===== src/rtl/mem_addr_arbiter_pkg.sv =====
// Shared types and constants for the memory address arbiter: FSM states,
// arbitration mode selectors and the grant-index width helper.
package mem_addr_arbiter_pkg;

  typedef enum logic [1:0] {
    IDLE = 2'd0,
    ADDR = 2'd1,
    WAIT = 2'd2
  } arb_state_t;

  localparam int ARB_FIXED = 0;
  localparam int ARB_RR    = 1;

  // Never returns 0 so index ports stay legal even for degenerate sizes.
  function automatic int grant_width(input int n);
    return (n > 1) ? $clog2(n) : 1;
  endfunction

endpackage


===== src/rtl/mem_addr_arbiter_rr_priority_picker.sv =====
// Combinational winner selection: first set request at or after the pointer
// (round-robin), or lowest set index when the pointer is bypassed (fixed).
module rr_priority_picker
  import mem_addr_arbiter_pkg::*;
#(
  parameter int NUM_REQ = 3,
  parameter int RR_MODE = ARB_RR,
  parameter int GW      = grant_width(NUM_REQ)
) (
  input  logic [NUM_REQ-1:0] req,
  input  logic [GW-1:0]      ptr,
  output logic [NUM_REQ-1:0] grant,
  output logic [GW-1:0]      idx,
  output logic               found
);

  // Scan NUM_REQ candidates starting at base; the wrap is an explicit
  // subtraction so non-power-of-two requester counts stay in range.
  always_comb begin
    int          base;
    int          cand;
    logic [GW-1:0] cidx;
    grant = '0;
    idx   = '0;
    found = 1'b0;
    cand  = 0;
    cidx  = '0;
    base  = (RR_MODE == ARB_RR) ? int'(ptr) : 0;
    for (int i = 0; i < NUM_REQ; i++) begin
      cand = base + i;
      if (cand >= NUM_REQ) cand = cand - NUM_REQ;
      cidx = cand[GW-1:0];
      if (!found && req[cidx]) begin
        found       = 1'b1;
        grant[cidx] = 1'b1;
        idx         = cidx;
      end
    end
  end

endmodule


===== src/rtl/mem_addr_arbiter.sv =====
// N-way memory address arbiter: picks a requester, registers its address and
// holds it stable toward memory until the transaction completes.
module mem_addr_arbiter
  import mem_addr_arbiter_pkg::*;
#(
  parameter int NUM_REQ    = 3,
  parameter int ADDR_WIDTH = 64,
  parameter int RR_MODE    = ARB_RR,
  localparam int GW        = grant_width(NUM_REQ)
) (
  input  logic                          clk,
  input  logic                          arstn,
  input  logic [NUM_REQ-1:0]            i_req_valid,
  input  logic [NUM_REQ*ADDR_WIDTH-1:0] i_req_addr,
  output logic [NUM_REQ-1:0]            o_req_ack,
  output logic                          o_mem_valid,
  output logic [ADDR_WIDTH-1:0]         o_mem_addr,
  output logic [GW-1:0]                 o_grant_id,
  input  logic                          i_mem_ready,
  input  logic                          i_mem_done,
  output logic                          o_busy
);

  arb_state_t          state;
  logic [GW-1:0]       ptr;
  logic [NUM_REQ-1:0]  pick_grant;
  logic [GW-1:0]       pick_idx;
  logic                pick_found;
  logic [ADDR_WIDTH-1:0] pick_addr;
  logic [GW-1:0]       next_ptr;

  rr_priority_picker #(
    .NUM_REQ (NUM_REQ),
    .RR_MODE (RR_MODE),
    .GW      (GW)
  ) u_picker (
    .req   (i_req_valid),
    .ptr   (ptr),
    .grant (pick_grant),
    .idx   (pick_idx),
    .found (pick_found)
  );

  // One-hot AND-OR mux keeps the address path free of a wide index decoder.
  always_comb begin
    pick_addr = '0;
    for (int i = 0; i < NUM_REQ; i++) begin
      if (pick_grant[i]) pick_addr = pick_addr | i_req_addr[i*ADDR_WIDTH +: ADDR_WIDTH];
    end
  end

  assign next_ptr = (o_grant_id == GW'(NUM_REQ - 1)) ? '0 : o_grant_id + GW'(1);

  always_ff @(posedge clk or negedge arstn) begin
    if (!arstn) begin
      state       <= IDLE;
      o_mem_valid <= 1'b0;
      o_mem_addr  <= '0;
      o_grant_id  <= '0;
      ptr         <= '0;
    end else begin
      case (state)
        IDLE: begin
          if (pick_found) begin
            o_mem_addr  <= pick_addr;
            o_grant_id  <= pick_idx;
            o_mem_valid <= 1'b1;
            state       <= ADDR;
          end
        end
        ADDR: begin
          if (i_mem_ready) begin
            o_mem_valid <= 1'b0;
            if (i_mem_done) begin
              state <= IDLE;
              if (RR_MODE == ARB_RR) ptr <= next_ptr;
            end else begin
              state <= WAIT;
            end
          end
        end
        WAIT: begin
          if (i_mem_done) begin
            state <= IDLE;
            if (RR_MODE == ARB_RR) ptr <= next_ptr;
          end
        end
        default: begin
          state       <= IDLE;
          o_mem_valid <= 1'b0;
        end
      endcase
    end
  end

  // The ack must land in the accept cycle itself, so it is decoded from state.
  always_comb begin
    o_req_ack = '0;
    if (state == ADDR && i_mem_ready) o_req_ack[o_grant_id] = 1'b1;
  end

  assign o_busy = (state != IDLE);

endmodule


===== config.mk =====
export PLATFORM = asap7
export DESIGN_NAME = mem_addr_arbiter
export DESIGN_NICKNAME = d
export VERILOG_FILES = /design/src/rtl/mem_addr_arbiter_pkg.sv /design/src/rtl/mem_addr_arbiter_rr_priority_picker.sv /design/src/rtl/mem_addr_arbiter.sv
export SDC_FILE = /design/constraint.sdc
export NUM_CORES = 1
export LEC_CHECK = 0
export BUFFER_PORTS_ARGS = -buffer_cell BUFx4_ASAP7_75t_R
export CAP_MARGIN = 10
export CORE_MARGIN = 1.5
export CORE_UTILIZATION = 46
export CORNER = TC
export CTS_CLUSTER_SIZE = 24
export DETAILED_ROUTE_END_ITERATION = 12
export PLACE_DENSITY = 0.8
export SYNTH_ARGS = -nofsm -noshare
export SYNTH_HDL_FRONTEND = slang
export SYNTH_SLANG_ARGS = --single-unit

===== constraint.sdc =====
# times in ps, capacitances in fF
create_clock -name clk -period 260 [get_ports clk]
set_input_delay 0 -clock clk [delete_from_list [all_inputs] [get_ports clk]]
set_output_delay 0 -clock clk [all_outputs]
set_load 10 [all_outputs]

**After elaboration in Yosys (flattened, before gate mapping)**

Index checks and enable logic that the tools add are counted.

- Magnitude comparators: 11
- Eq/ne operators: 6
- Add/subtract/negate cells: 6
- Bitwise gates (word level): 5
- Multiplexer cells: 42
- Reductions and logical operators: 16

Operator list:

| cell | number |
|---|---|
| 2-to-1 mux 64 bit | 3 |
| OR 64 bit | 2 |
| 2-to-1 mux 2 bit | 13 |
| < comparator 2 x 3 -> 1 bit (second input constant) | 4 |
| 2-to-1 mux 1 bit | 12 |
| 2-to-1 mux 3 bit | 4 |
| demux 1 bit (select 2 bit) | 4 |
| greater-or-equal comparator 2 x 1 -> 1 bit (second input constant) | 4 |
| logical AND 1 bit | 7 |
| binary-select mux 1 bit (select 2 bit) | 3 |
| greater-or-equal comparator 3 x 2 -> 1 bit (second input constant) | 2 |
| != test 2 bit (second input constant) | 3 |
| OR 3 bit | 2 |
| case mux 2 bit (3 select lines) | 1 |
| AND reduction 3 bit | 2 |
| == test 2 bit (second input constant) | 2 |
| case mux 2 bit (2 select lines) | 1 |
| AND reduction 2 bit | 2 |
| nonzero test 2 bit | 2 |
| subtractor 2 x 1 -> 2 bit (second input constant) | 2 |
| adder 2 x 1 -> 3 bit (second input constant) | 1 |
| adder 2 x 2 -> 3 bit (second input constant) | 1 |
| case mux 1 bit (3 select lines) | 1 |
| adder 2 x 1 -> 2 bit (second input constant) | 1 |
| 6 further kinds | 7 |

- Output and inout bits: 71
- Word-level logic and storage cells: 91
- Bits in registers: 71
- Bits of input ports: 199

**Longest topological paths before layout**

Gate-level depths: netlist (run 1).

- Depth in word-level cells: 16
- Mapped depth: 8
- Mapped depth without buffers: 5

**Hierarchy**

Synthesis (run 1) repeated with hierarchy kept, for this count alone.

- Cells, all modules: 418
- Area, all modules: 62.432 sq um

Modules (own cells, without submodules):

| module | instances | cells each | area an instance (sq um) | seq. area each (sq um) |
|---|---|---|---|---|
| mem_addr_arbiter | 1 | 403 | 60.974 | 26.915 |
| rr_priority_picker | 1 | 15 | 1.458 | 0.000 |

**Worst setup path after synthesis (run 1)**

No wires, ideal clock.

- Path kind: reg-to-reg
- From: reg state[1]
- To: reg o_mem_addr[23]
- Arrival time: 246.2 ps
- Path buffers: 2
- Setup slack: -5.2 ps
- Cell stages (with the launch flop): 8
- Clock period less this slack: 265.2 ps
- Cell sequence: DFFASRHQNx1 > AND2x4 > INVx4 > OR2x6 > BUFx12f > BUFx3 > AO32x1 > AO211x2

- Longest elaborated chain between the ends: 2

Ends and longest elaborated chain:

| what | line | source |
|---|---|---|
| start, declared | mem_addr_arbiter.sv:24 | `arb_state_t state;` |
| start signal, assigned | mem_addr_arbiter.sv:56 | `state <= IDLE;` |
| start signal, assigned | mem_addr_arbiter.sv:68 | `state <= ADDR;` |
| start signal, assigned | mem_addr_arbiter.sv:75 | `state <= IDLE;` |
| logical NOT 2 bit | mem_addr_arbiter.sv:62 | `case (state)` |
| AND reduction 2 bit (no line) | -- |  |
| end signal, assigned | mem_addr_arbiter.sv:65 | `o_mem_addr <= pick_addr;` |
| end, declared | mem_addr_arbiter.sv:17 | `output logic [ADDR_WIDTH-1:0] o_mem_addr,` |

No other way between the ends.
A chain may end at the register's enable or synchronous reset.

**Worst setup path in the final report (run 1)**

- From: reg state[0]
- To: reg o_mem_addr[24]

Same word-level chain as after synthesis.

==> results of run 1 <==
cell type report:
type                            instances  area share (%)
Inverter                               77           2.526
Sequential cell                        71           19.76
Clock inverter                          2          0.1070
Clock buffer                           14           1.134
Timing Repair Buffer                  608           39.60
Multi-Input combinational cell        363           32.54
Tap cell                               96           2.055
Tie cell                               71           2.280
cells by family (layout without fill, tap and decap cells):
logic type	Yosys count	in the layout	synth area share, %
compound gates	207	207	36.65
simple gates	155	156	17.34
buf+inv	150	701	12.94
flops	71	71	33.01
other cells	1	71	0.05364
Yosys cell counts (4+ instances only):
cell type | n | area share, %
BUFx2_ASAP7_75t_R | 52 | 4.6
AND2x2_ASAP7_75t_R | 9 | 0.97
BUFx3_ASAP7_75t_R | 11 | 1.2
AND5x1_ASAP7_75t_R | 4 | 0.57
AND3x1_ASAP7_75t_R | 126 | 14
OA211x2_ASAP7_75t_R | 5 | 0.72
AO211x2_ASAP7_75t_R | 59 | 17
OA21x2_ASAP7_75t_R | 74 | 9.3
DFFASRHQNx1_ASAP7_75t_R | 71 | 33
BUFx12f_ASAP7_75t_R | 8 | 2.6
OR4x1_ASAP7_75t_R | 4 | 0.50
INVx1_ASAP7_75t_R | 76 | 4.1
AO32x1_ASAP7_75t_R | 61 | 8.7
AND4x1_ASAP7_75t_R | 4 | 0.50
worst min-delay path, delay by kind of cell:
| family | cells | cell delay (ps) |
|---|---|---|
| buffers and inverters | 5 | 96 |
registers in the layout, indices dropped and copies added, names as in the netlist:
signal / cells
o_mem_valid: 1
o_mem_addr: 64
o_grant_id: 2
state: 2
ptr: 2
how the worst max path moves through the flow:
stage / to / slack, ps / cells after the start / start
floorplan: o_mem_addr[23]$_DFFE_PN0P_ / -0.7 / 7 / state[1]$_DFFE_PN0P_
global placement: o_mem_addr[28]$_DFFE_PN0P_ / 15 / 5 / ptr[1]$_DFFE_PN0P_
detailed placement: o_mem_addr[22]$_DFFE_PN0P_ / 9 / 5 / ptr[1]$_DFFE_PN0P_
CTS: o_req_ack[2] / 0.4 / 5 / state[0]$_DFFE_PN0P_
global route: o_mem_addr[24]$_DFFE_PN0P_ / -7 / 6 / state[0]$_DFFE_PN0P_
finish: o_mem_addr[24]$_DFFE_PN0P_ / -8 / 6 / state[0]$_DFFE_PN0P_
through the flow:
step                      std cells  setup slack (ps)  area, sq um  util, %
after detailed placement        966             8.846        110.2    64.02
final                          1302            -8.191        136.2    79.13
after global placement          966             15.18        110.2    64.02
after floorplan                 654           -0.7143        84.72        -
after global routing           1302            -6.865        136.2    79.13
after CTS                      1182            0.4228        126.8    73.63
power groups by stage:
stage | sequential, uW | clock, uW | combinational (uW)
4_1_cts | 599 | 228 | 1850
3_5_place_dp | 609 | 0 | 1780
5_1_grt | 608 | 237 | 1970
6_report | 601 | 228 | 1920
3_3_place_gp | 607 | 0 | 1780
2_1_floorplan | 601 | 0 | 1360
routing by layer:
layer | share of wire [%] | routed length, microns
M7 | 0 | 0
M6 | 0 | 0
M5 | 7.7 | 244
M4 | 14 | 437
M3 | 52 | 1632
M2 | 27 | 852
timing repair:
action | 4_1_cts | 5_1_grt
pin swaps | 0 | 9
gates cloned | 0 | 2
setup buffers | 2 | 1
hold endpoints to repair | 140 | 61
setup endpoints to repair | 3 | 64
hold buffers | 198 | 117
==> run metrics, run 1 <==
internal power component about 1400 uW; Min Clock Period, post-route ~270 ps; final routed DRC violation total 0; starting utilization of the core area between 40 and 50%; switch share just under 50%; number of max-slew violations in the final report 0; M2 capacity usage during global routing 23.89%; hold crit path type input port to asynchronous set/reset pin; Async SR Flop Fraction 100.0%; max incr delay on CP approximately 62 ps; worst setup skew after layout 3.743 ps; vias after detailed routing 9168; clock tree from TritonCTS done; number of antenna-violating nets in the routed design 0; most common library cell in the layout ignoring fill and taps BUFx2_ASAP7_75t_R; main flop type after synthesis DFFASRHQNx1_ASAP7_75t_R; setup repair after global routing missed its margin true; hold slack 0.7533 ps; Nets 1400; Storage cell area 26.91 sq um; fraction of power consumed by combinational cells 69.9%; Netlist Area Pre-Place 81.55 sq um; largest net degree at the start of global routing 72; run status complete, but fails checks; library cell used as clock root buffer BUFx4_ASAP7_75t_R; Avg Vias per Cell 7.041; busiest metal layer after global routing M3; full die area between 200 and 300 sq um; H-tree depth 3; combined buffer and inverter count along the critical path 2; combined area of the multi-input logic cells roughly 44 sq um; maximum root-to-sink buffer count 2; arrival time at the worst endpoint 315 ps; Fin. Hold Viols 0; Worst Setup End Kind flop; kind of critical path flop to flop; register-to-register path setup slack -8 ps; Tightest Pin Transition 195.6 ps; GR Layer Usage M4 4.281%; end of the worst register-to-register path o_mem_addr[24]$_DFFE_PN0P_; power per standard cell area 20210 mW/mm^2; highest-delay cell along the critical path DFFASRHQNx1_ASAP7_75t_R; M3 GRT Util 25.48%; FP Rows 48; violated checks negative setup slack; peak supply drop 0.005783 V; normalized max-slew margin 38.87%; top library cells by usage in the layout, fill and taps aside BUFx2_ASAP7_75t_R, BUFx4_ASAP7_75t_R, AND3x1_ASAP7_75t_R; Die Width approximately 16 microns; Avg Inst Size Synth 0.1396 sq um; Clock Latency Late Sink 63 ps; number of warning messages in the yosys log 1; Syn Inst Count 584; share of cells above drive strength 1 64.59%; Final Total Pwr 2753 uW; CTS buffer count 9; count of unique library cells instantiated by Yosys 28; FF-to-FF Start state[0]$_DFFE_PN0P_; CP Max Fanout 63; max_cap viols 0; iteration count of the initial detailed-routing pass 4; worst setup margin -8.191 ps; number of global-route vias before repair 7995; timing-limited maximum frequency 3.729 GHz; weighted congestion at the end of routability-driven global placement 0.5607; antenna diode instance count 0; required time of the critical path approximately 300 ps; leakage power 0.1125 uW; vertical die dimension 16.31 microns; final wirelength 3.167 mm; clock tree sinks 71; critical path's top delay family simple AND/OR/NAND/NOR gates; net load switching power roughly 1300 uW; sequential share of power 21.8%; CTS clock-pin slew for the worst setup and hold paths 23 ps; placed wire-length estimate after detailed placement 1.798 mm; total of fill cells in the finished design 677; crit share post-route 103.2%; count of endpoints failing setup in the final report 17; global route overflow 0; Critical Path, Cell by Cell BUFx3, AND2x4, BUFx16f, AND3x1, AO32x1, AO211x2; Starting DRT DRC Count between 200 and 250; total track usage about an eighth; global-route wire length before repair roughly 4.2 mm; Clk pwr share 8.3%; input/output buffers roughly 270; signed area change from the synthesized netlist to the final layout 67.07%; I/O pin cnt 270; sum of negative setup slack -46.05 ps; worst reg2reg path depth 6; share of synthesized area occupied by flip-flops and latches 33.01%; total of flip-flops plus latches after synthesis 71; area inside the core boundary 172.2 sq um; Worst setup SP type flop; Routed WL per cell 2.432 microns
(Power assumes the default switching activity.)
==> inputs of run 2 (changes only) <==
--- a/config.mk
+++ b/config.mk
@@ -7,12 +7,11 @@
 export LEC_CHECK = 0
 export BUFFER_PORTS_ARGS = -buffer_cell BUFx4_ASAP7_75t_R
 export CAP_MARGIN = 10
-export CORE_MARGIN = 1.5
-export CORE_UTILIZATION = 46
+export CORE_UTILIZATION = 54
 export CORNER = TC
 export CTS_CLUSTER_SIZE = 24
 export DETAILED_ROUTE_END_ITERATION = 12
-export PLACE_DENSITY = 0.8
+export PLACE_DENSITY = 0.88
 export SYNTH_ARGS = -nofsm -noshare
 export SYNTH_HDL_FRONTEND = slang
 export SYNTH_SLANG_ARGS = --single-unit
==> constraint.sdc (replaced) <==
# times in ps, capacitances in fF
create_clock -name clk -period 340 [get_ports clk]
set_input_delay 0 -clock clk [delete_from_list [all_inputs] [get_ports clk]]
set_output_delay 0 -clock clk [all_outputs]
set_load 10 [all_outputs]
==> run metrics, run 2 (synthesis gave the netlist of run 1 again) <==
run status completed (was complete, but fails checks); starting utilization of the core area 54.75% (was 47.37%); number of global-route vias before repair 8450 (was 7995); crit share post-route 92.34% (was 103.2%); Fin. Hold Viols 0 (unchanged); max incr delay on CP 66 ps (was 62 ps); global route overflow 0 (unchanged); largest register by flop count o_mem_addr (unchanged); arrival time at the worst endpoint 360 ps (was 315 ps); leakage power 0.1007 uW (was 0.1125 uW); most common library cell in the layout ignoring fill and taps BUFx4_ASAP7_75t_R (was BUFx2_ASAP7_75t_R); clock tree from TritonCTS done (unchanged); number of cells on the worst hold path 5; final wirelength 2.777 mm (was 3.167 mm); Min Clock Period, post-route 313.9 ps (was 268.2 ps); GR Layer Usage M4 4.971% (was 4.281%); Final Total Pwr 2149 uW (was 2753 uW); vertical die dimension 14.29 microns (was 16.31 microns); CTS buffer count 9 (unchanged); global-route wire length before repair 4.272 mm (was 4.163 mm); timing-limited maximum frequency 3.185 GHz (was 3.729 GHz); register-to-register path setup slack 26 ps (was -8 ps); normalized max-slew margin 56.56% (was 38.87%); end of the worst register-to-register path o_mem_addr[23]$_DFFE_PN0P_ (was o_mem_addr[24]$_DFFE_PN0P_); signed area change from the synthesized netlist to the final layout 53.57% (was 67.07%); CP Max Fanout 66 (was 63); Critical Path, Cell by Cell AND2x4, INVx4, OR2x6, AO32x1, AO211x2, BUFx2 (was BUFx3, AND2x4, BUFx16f, AND3x1, AO32x1, AO211x2); peak supply drop 0.005464 V (was 0.005783 V); FF-to-FF Start state[0]$_DFFE_PN0P_ (unchanged); maximum root-to-sink buffer count 2 (unchanged); worst reg2reg path depth 6 (unchanged); power per standard cell area 17160 mW/mm^2 (was 20210 mW/mm^2); antenna diode instance count 0 (unchanged); count of endpoints failing setup in the final report 0 (was 17); I/O pin cnt 270 (unchanged); H-tree depth 3 (unchanged); Endpoint, Worst Hold ptr[1]$_DFFE_PN0P_; Tightest Pin Transition 139.0 ps (was 195.6 ps); worst setup slack after placement 60.80 ps (was 8.846 ps); input/output buffers 269 (unchanged); max_cap viols 0 (unchanged); total track usage 16.31% (was 12.31%); largest net degree at the start of global routing 72 (unchanged); library cell used as clock root buffer BUFx4_ASAP7_75t_R (unchanged); Worst Setup End Kind flop (unchanged); CTS clock-pin slew for the worst setup and hold paths 22 ps (was 23 ps); placed wire-length estimate after detailed placement 1.731 mm (was 1.798 mm); FP Rows 45 (was 48); Starting DRT DRC Count 301 (was 248); Routed WL per cell 2.378 microns (was 2.432 microns); critical path's top delay family simple AND/OR/NAND/NOR gates (unchanged); busiest metal layer after global routing M3 (unchanged); Worst Setup SP state[0]$_DFFE_PN0P_ (unchanged); kind of critical path flop to flop (unchanged); combined buffer and inverter count along the critical path 2 (unchanged); full die area 204.1 sq um (was 266.1 sq um); sum of negative setup slack 0 ps (was -46.05 ps); Avg Vias per Cell 7.394 (was 7.041); Setup Fix Bufs, Post-CTS 0 (was 2); M2 capacity usage during global routing 30.72% (was 23.89%); Clock Latency Late Sink 63 ps (about the same); iteration count of the initial detailed-routing pass 4 (unchanged); vias after detailed routing 8636 (was 9168); weighted congestion at the end of routability-driven global placement 0.5872 (was 0.5607); worst setup margin 26.06 ps (was -8.191 ps); Worst setup SP type flop (unchanged); area inside the core boundary 148.9 sq um (was 172.2 sq um); hold crit path type input port to flop (was input port to asynchronous set/reset pin); setup repair after global routing missed its margin false (was true); Min-Delay Startpoint i_mem_done; Die Width 14.29 microns (was 16.31 microns); number of antenna-violating nets in the routed design 0 (unchanged); highest-delay cell along the critical path DFFASRHQNx1_ASAP7_75t_R (unchanged); top library cells by usage in the layout, fill and taps aside BUFx4_ASAP7_75t_R, BUFx2_ASAP7_75t_R, AND3x1_ASAP7_75t_R (was BUFx2_ASAP7_75t_R, BUFx4_ASAP7_75t_R, AND3x1_ASAP7_75t_R); worst setup skew after layout 3.527 ps (was 3.743 ps); required time of the critical path 386 ps (was 307 ps); Nets 1272 (was 1400); share of cells above drive strength 1 60.30% (was 64.59%); number of flip-flops in the largest register 64 (unchanged); number of max-slew violations in the final report 0 (unchanged); final routed DRC violation total 0 (unchanged); cell depth of the worst setup path 6 (unchanged); M3 GRT Util 35.13% (was 25.48%); clock tree sinks 71 (unchanged)
[run 2: what timing repair did]
| action | CTS | global route |
|---|---|---|
| hold buffers | 195 | 0 |
| setup endpoints to repair | 0 | 0 |
| hold endpoints to repair | 139 | 0 |
[run 2: power by group]
group,internal [uW],switching [uW]
Clock,81.3,84.9
Sequential,418,42.7
Combinational,627,896
[run 2: cell type report]
class                      instances  area, sq um
clock buffer                      16        1.633
fill                             562        23.71
inverter                          77        3.412
multi-input combinational        362        44.05
sequential                        71        26.91
tap                               90        2.624
tie                               71        3.106
timing repair buffer             481        43.49
[run 2: worst max-delay path by stage]
stage	endpoint	slack, ps
after detailed placement	o_mem_addr[56]$_DFFE_PN0P_	61
after global routing	o_mem_addr[29]$_DFFE_PN0P_	17
after CTS	o_mem_addr[47]$_DFFE_PN0P_	42
after floorplan	o_mem_addr[23]$_DFFE_PN0P_	75
after global placement	o_mem_addr[56]$_DFFE_PN0P_	65
final	o_mem_addr[23]$_DFFE_PN0P_	26
[run 2: worst register-to-register path, stage delays in order (launching register included)]
cell and delay (ps):
DFFASRHQNx1_ASAP7_75t_R 66, AND2x4_ASAP7_75t_R 45, INVx4_ASAP7_75t_R 26, OR2x6_ASAP7_75t_R 46, AO32x1_ASAP7_75t_R 70, AO211x2_ASAP7_75t_R 26
BUFx2_ASAP7_75t_R 18
[run 2: per-stage QoR]
stage / instances / area, sq um / util (%) / hold slack (ps)
2_1_floorplan: 654 / 84.61 / - / -21.16
3_3_place_gp: 957 / 109.3 / 73.37 / 34.53
3_5_place_dp: 957 / 109.3 / 73.37 / 34.91
4_1_cts: 1168 / 125.2 / 84.08 / 1.190
5_1_grt: 1168 / 125.2 / 84.08 / 0.5788
6_report: 1168 / 125.2 / 84.08 / 2.671
[run 2: layer usage]
layer / routed length, microns / share of wire, % / vias to the layer above
M1: - / - / 3063
M2: 734 / 26 / 4424
M3: 1426 / 51 / 948
M4: 386 / 14 / 201
M5: 230 / 8.3 / 0
M6: 0 / 0 / 0
M7: 0 / 0 / -
==> inputs of run 3 (changes only) <==
--- a/config.mk
+++ b/config.mk
@@ -5,7 +5,7 @@
 export SDC_FILE = /design/constraint.sdc
 export NUM_CORES = 1
 export LEC_CHECK = 0
-export BUFFER_PORTS_ARGS = -buffer_cell BUFx4_ASAP7_75t_R
+export BUFFER_PORTS_ARGS = -buffer_cell BUFx2_ASAP7_75t_R
 export CAP_MARGIN = 10
 export CORE_UTILIZATION = 54
 export CORNER = TC
==> run metrics, run 3 (synthesis gave the netlist of run 1 again) <==
run status completed (unchanged); filler-free cell count of the finished design 1238 (was 1168); largest net degree at the start of global routing 67 (was 72); Worst Setup End Kind flop (unchanged); clock tree sinks 71 (unchanged); starting utilization of the core area 54.75% (unchanged); worst reg2reg path depth 6 (unchanged); max incr delay on CP 65 ps (was 66 ps); kind of critical path flop to flop (unchanged); count of endpoints failing setup in the final report 0 (unchanged); CTS clock-pin slew for the worst setup and hold paths 24 ps (was 22 ps); leakage power 0.09179 uW (was 0.1007 uW); crit share post-route 93.02% (was 92.34%); Avg Vias per Cell 7.387 (was 7.394); power per standard cell area 16940 mW/mm^2 (was 17160 mW/mm^2); peak supply drop 0.005036 V (was 0.005464 V); Starting DRT DRC Count 298 (was 301); Setup Fix Bufs, Post-CTS 0 (unchanged); Worst setup SP type flop (unchanged); largest register by flop count o_mem_addr (unchanged); amount of wire on M4 after detailed routing 427 microns (was 386 microns); number of cells after detailed placement 959 (was 957); highest-delay cell along the critical path DFFASRHQNx1_ASAP7_75t_R (unchanged); H-tree depth 3 (unchanged); vias after detailed routing 9145 (was 8636); I/O pin cnt 270 (unchanged); arrival time at the worst endpoint 365 ps (was 360 ps); Tightest Pin Transition 197.9 ps (was 139.0 ps); final routed DRC violation total 0 (unchanged); top library cells by usage in the layout, fill and taps aside BUFx2_ASAP7_75t_R, AND3x1_ASAP7_75t_R, INVx1_ASAP7_75t_R (was BUFx4_ASAP7_75t_R, BUFx2_ASAP7_75t_R, AND3x1_ASAP7_75t_R); M3 WL 1.483 mm (was 1.426 mm); Die Width 14.29 microns (unchanged); timing-limited maximum frequency 3.162 GHz (was 3.185 GHz); global-route wire length before repair 4.077 mm (was 4.272 mm); number of max-slew violations in the final report 0 (unchanged); worst setup margin 23.74 ps (was 26.06 ps); input/output buffers 269 (unchanged); maximum root-to-sink buffer count 2 (unchanged); normalized max-slew margin 38.16% (was 56.56%); max_cap viols 0 (unchanged); full die area 204.1 sq um (unchanged); number of flip-flops in the largest register 64 (unchanged); required time of the critical path 388 ps (was 386 ps); setup repair after global routing missed its margin false (unchanged); number of instances resized during post-cts repair 0; placed wire-length estimate after detailed placement 1.605 mm (was 1.731 mm); signed area change from the synthesized netlist to the final layout 50.37% (was 53.57%); number of cells on the worst hold path 5 (unchanged); Clock Latency Late Sink 65 ps (was 63 ps); worst setup slack after placement 66.51 ps (was 60.80 ps); iteration count of the initial detailed-routing pass 4 (unchanged); total track usage 15.45% (was 16.31%); FP Rows 45 (unchanged); Nets 1342 (was 1272); library cell used as clock root buffer BUFx4_ASAP7_75t_R (unchanged); Min Clock Period, post-route 316.3 ps (was 313.9 ps); most common library cell in the layout ignoring fill and taps BUFx2_ASAP7_75t_R (was BUFx4_ASAP7_75t_R); CP Max Fanout 60 (was 66); Routed WL per cell 2.329 microns (was 2.378 microns); number of global-route vias before repair 8284 (was 8450); Fin. Hold Viols 0 (unchanged); number of antenna-violating nets in the routed design 0 (unchanged); area inside the core boundary 148.9 sq um (unchanged); Routed M2 length 746 microns (was 734 microns); sum of negative setup slack 0 ps (unchanged); Critical Path, Cell by Cell AND2x4, BUFx6f, AND3x1, AO32x1, AO211x2, BUFx2 (was AND2x4, INVx4, OR2x6, AO32x1, AO211x2, BUFx2); Finished Core Util 82.33% (was 84.08%); global route overflow 0 (unchanged); worst setup skew after layout 3.690 ps (was 3.527 ps); clock tree from TritonCTS done (unchanged); antenna diode instance count 0 (unchanged); vertical die dimension 14.29 microns (unchanged); share of cells above drive strength 1 62.72% (was 60.30%); hold crit path type input port to flop (unchanged); CTS buffer count 9 (unchanged); weighted congestion at the end of routability-driven global placement 0.5788 (was 0.5872); final wirelength 2.883 mm (was 2.777 mm)
[run 3: changes by cell type in the layout (fill, tap and decap cells not counted), sizes merged]
cell  delta
INV      +5
BUF     +65
[run 3: area by class of cell]
class                      count  area [sq um]
multi-input combinational    362         44.05
timing repair buffer         551         40.85
sequential                    71         26.91
fill                         594         26.32
inverter                      77         3.412
tie                           71         3.106
tap                           90         2.624
clock buffer                  11         1.298
clock inverter                 5        0.3645
[run 3: per-stage QoR]
stage,hold slack [ps],instance area [sq um],power [uW]
global route,-0.7158,122.6,2120
floorplan,-21.16,84.61,1502
finish,2.130,122.6,2077
CTS,-23.25,117.8,2019
global placement,28.00,101.8,1700
detailed placement,28.11,101.8,1712
[run 3: worst paths after layout]
path	from	to	slack, ps
max in group asynchronous	arstn	o_mem_addr[27]$_DFFE_PN0P_	256
max	state[0]$_DFFE_PN0P_	o_mem_addr[55]$_DFFE_PN0P_	24
min reg2reg	ptr[1]$_DFFE_PN0P_	ptr[1]$_DFFE_PN0P_	80
min	i_req_addr[128]	o_mem_addr[0]$_DFFE_PN0P_	2
min in group asynchronous	arstn	o_mem_addr[56]$_DFFE_PN0P_	15
max reg2reg	state[0]$_DFFE_PN0P_	o_mem_addr[55]$_DFFE_PN0P_	24
[run 3: where the power goes]
part	leakage (uW)	switching (uW)	internal, uW	total [uW]
sequential	0.0120	43.1	417	460
clock	0.00200	96.4	75.5	172
combinational	0.0778	902	543	1440
total	0.0918	1040	1040	2080
[run 3: critical path, delay by kind of cell, from the launching register on]
family	cells	cell delay (ps)
flops	1	65
compound gates	2	61
simple gates	2	77
buf+inv	2	55
[run 3: layer usage]
metal | GRT usage [%] | share of wire [%] | vias to the layer above
M6 | 0 | 0 | 2
M5 | 8.310 | 7.8 | 2
M4 | 4.780 | 15 | 239
M7 | 0 | 0 | -
M1 | - | - | 3203
M3 | 32.17 | 51 | 1097
M2 | 30.20 | 26 | 4602
[run 3: what timing repair did]
| item | CTS | global route |
|---|---|---|
| hold buffers | 197 | 66 |
| setup endpoints to repair | 0 | 0 |
| endpoints found under the hold margin | 103 | 64 |
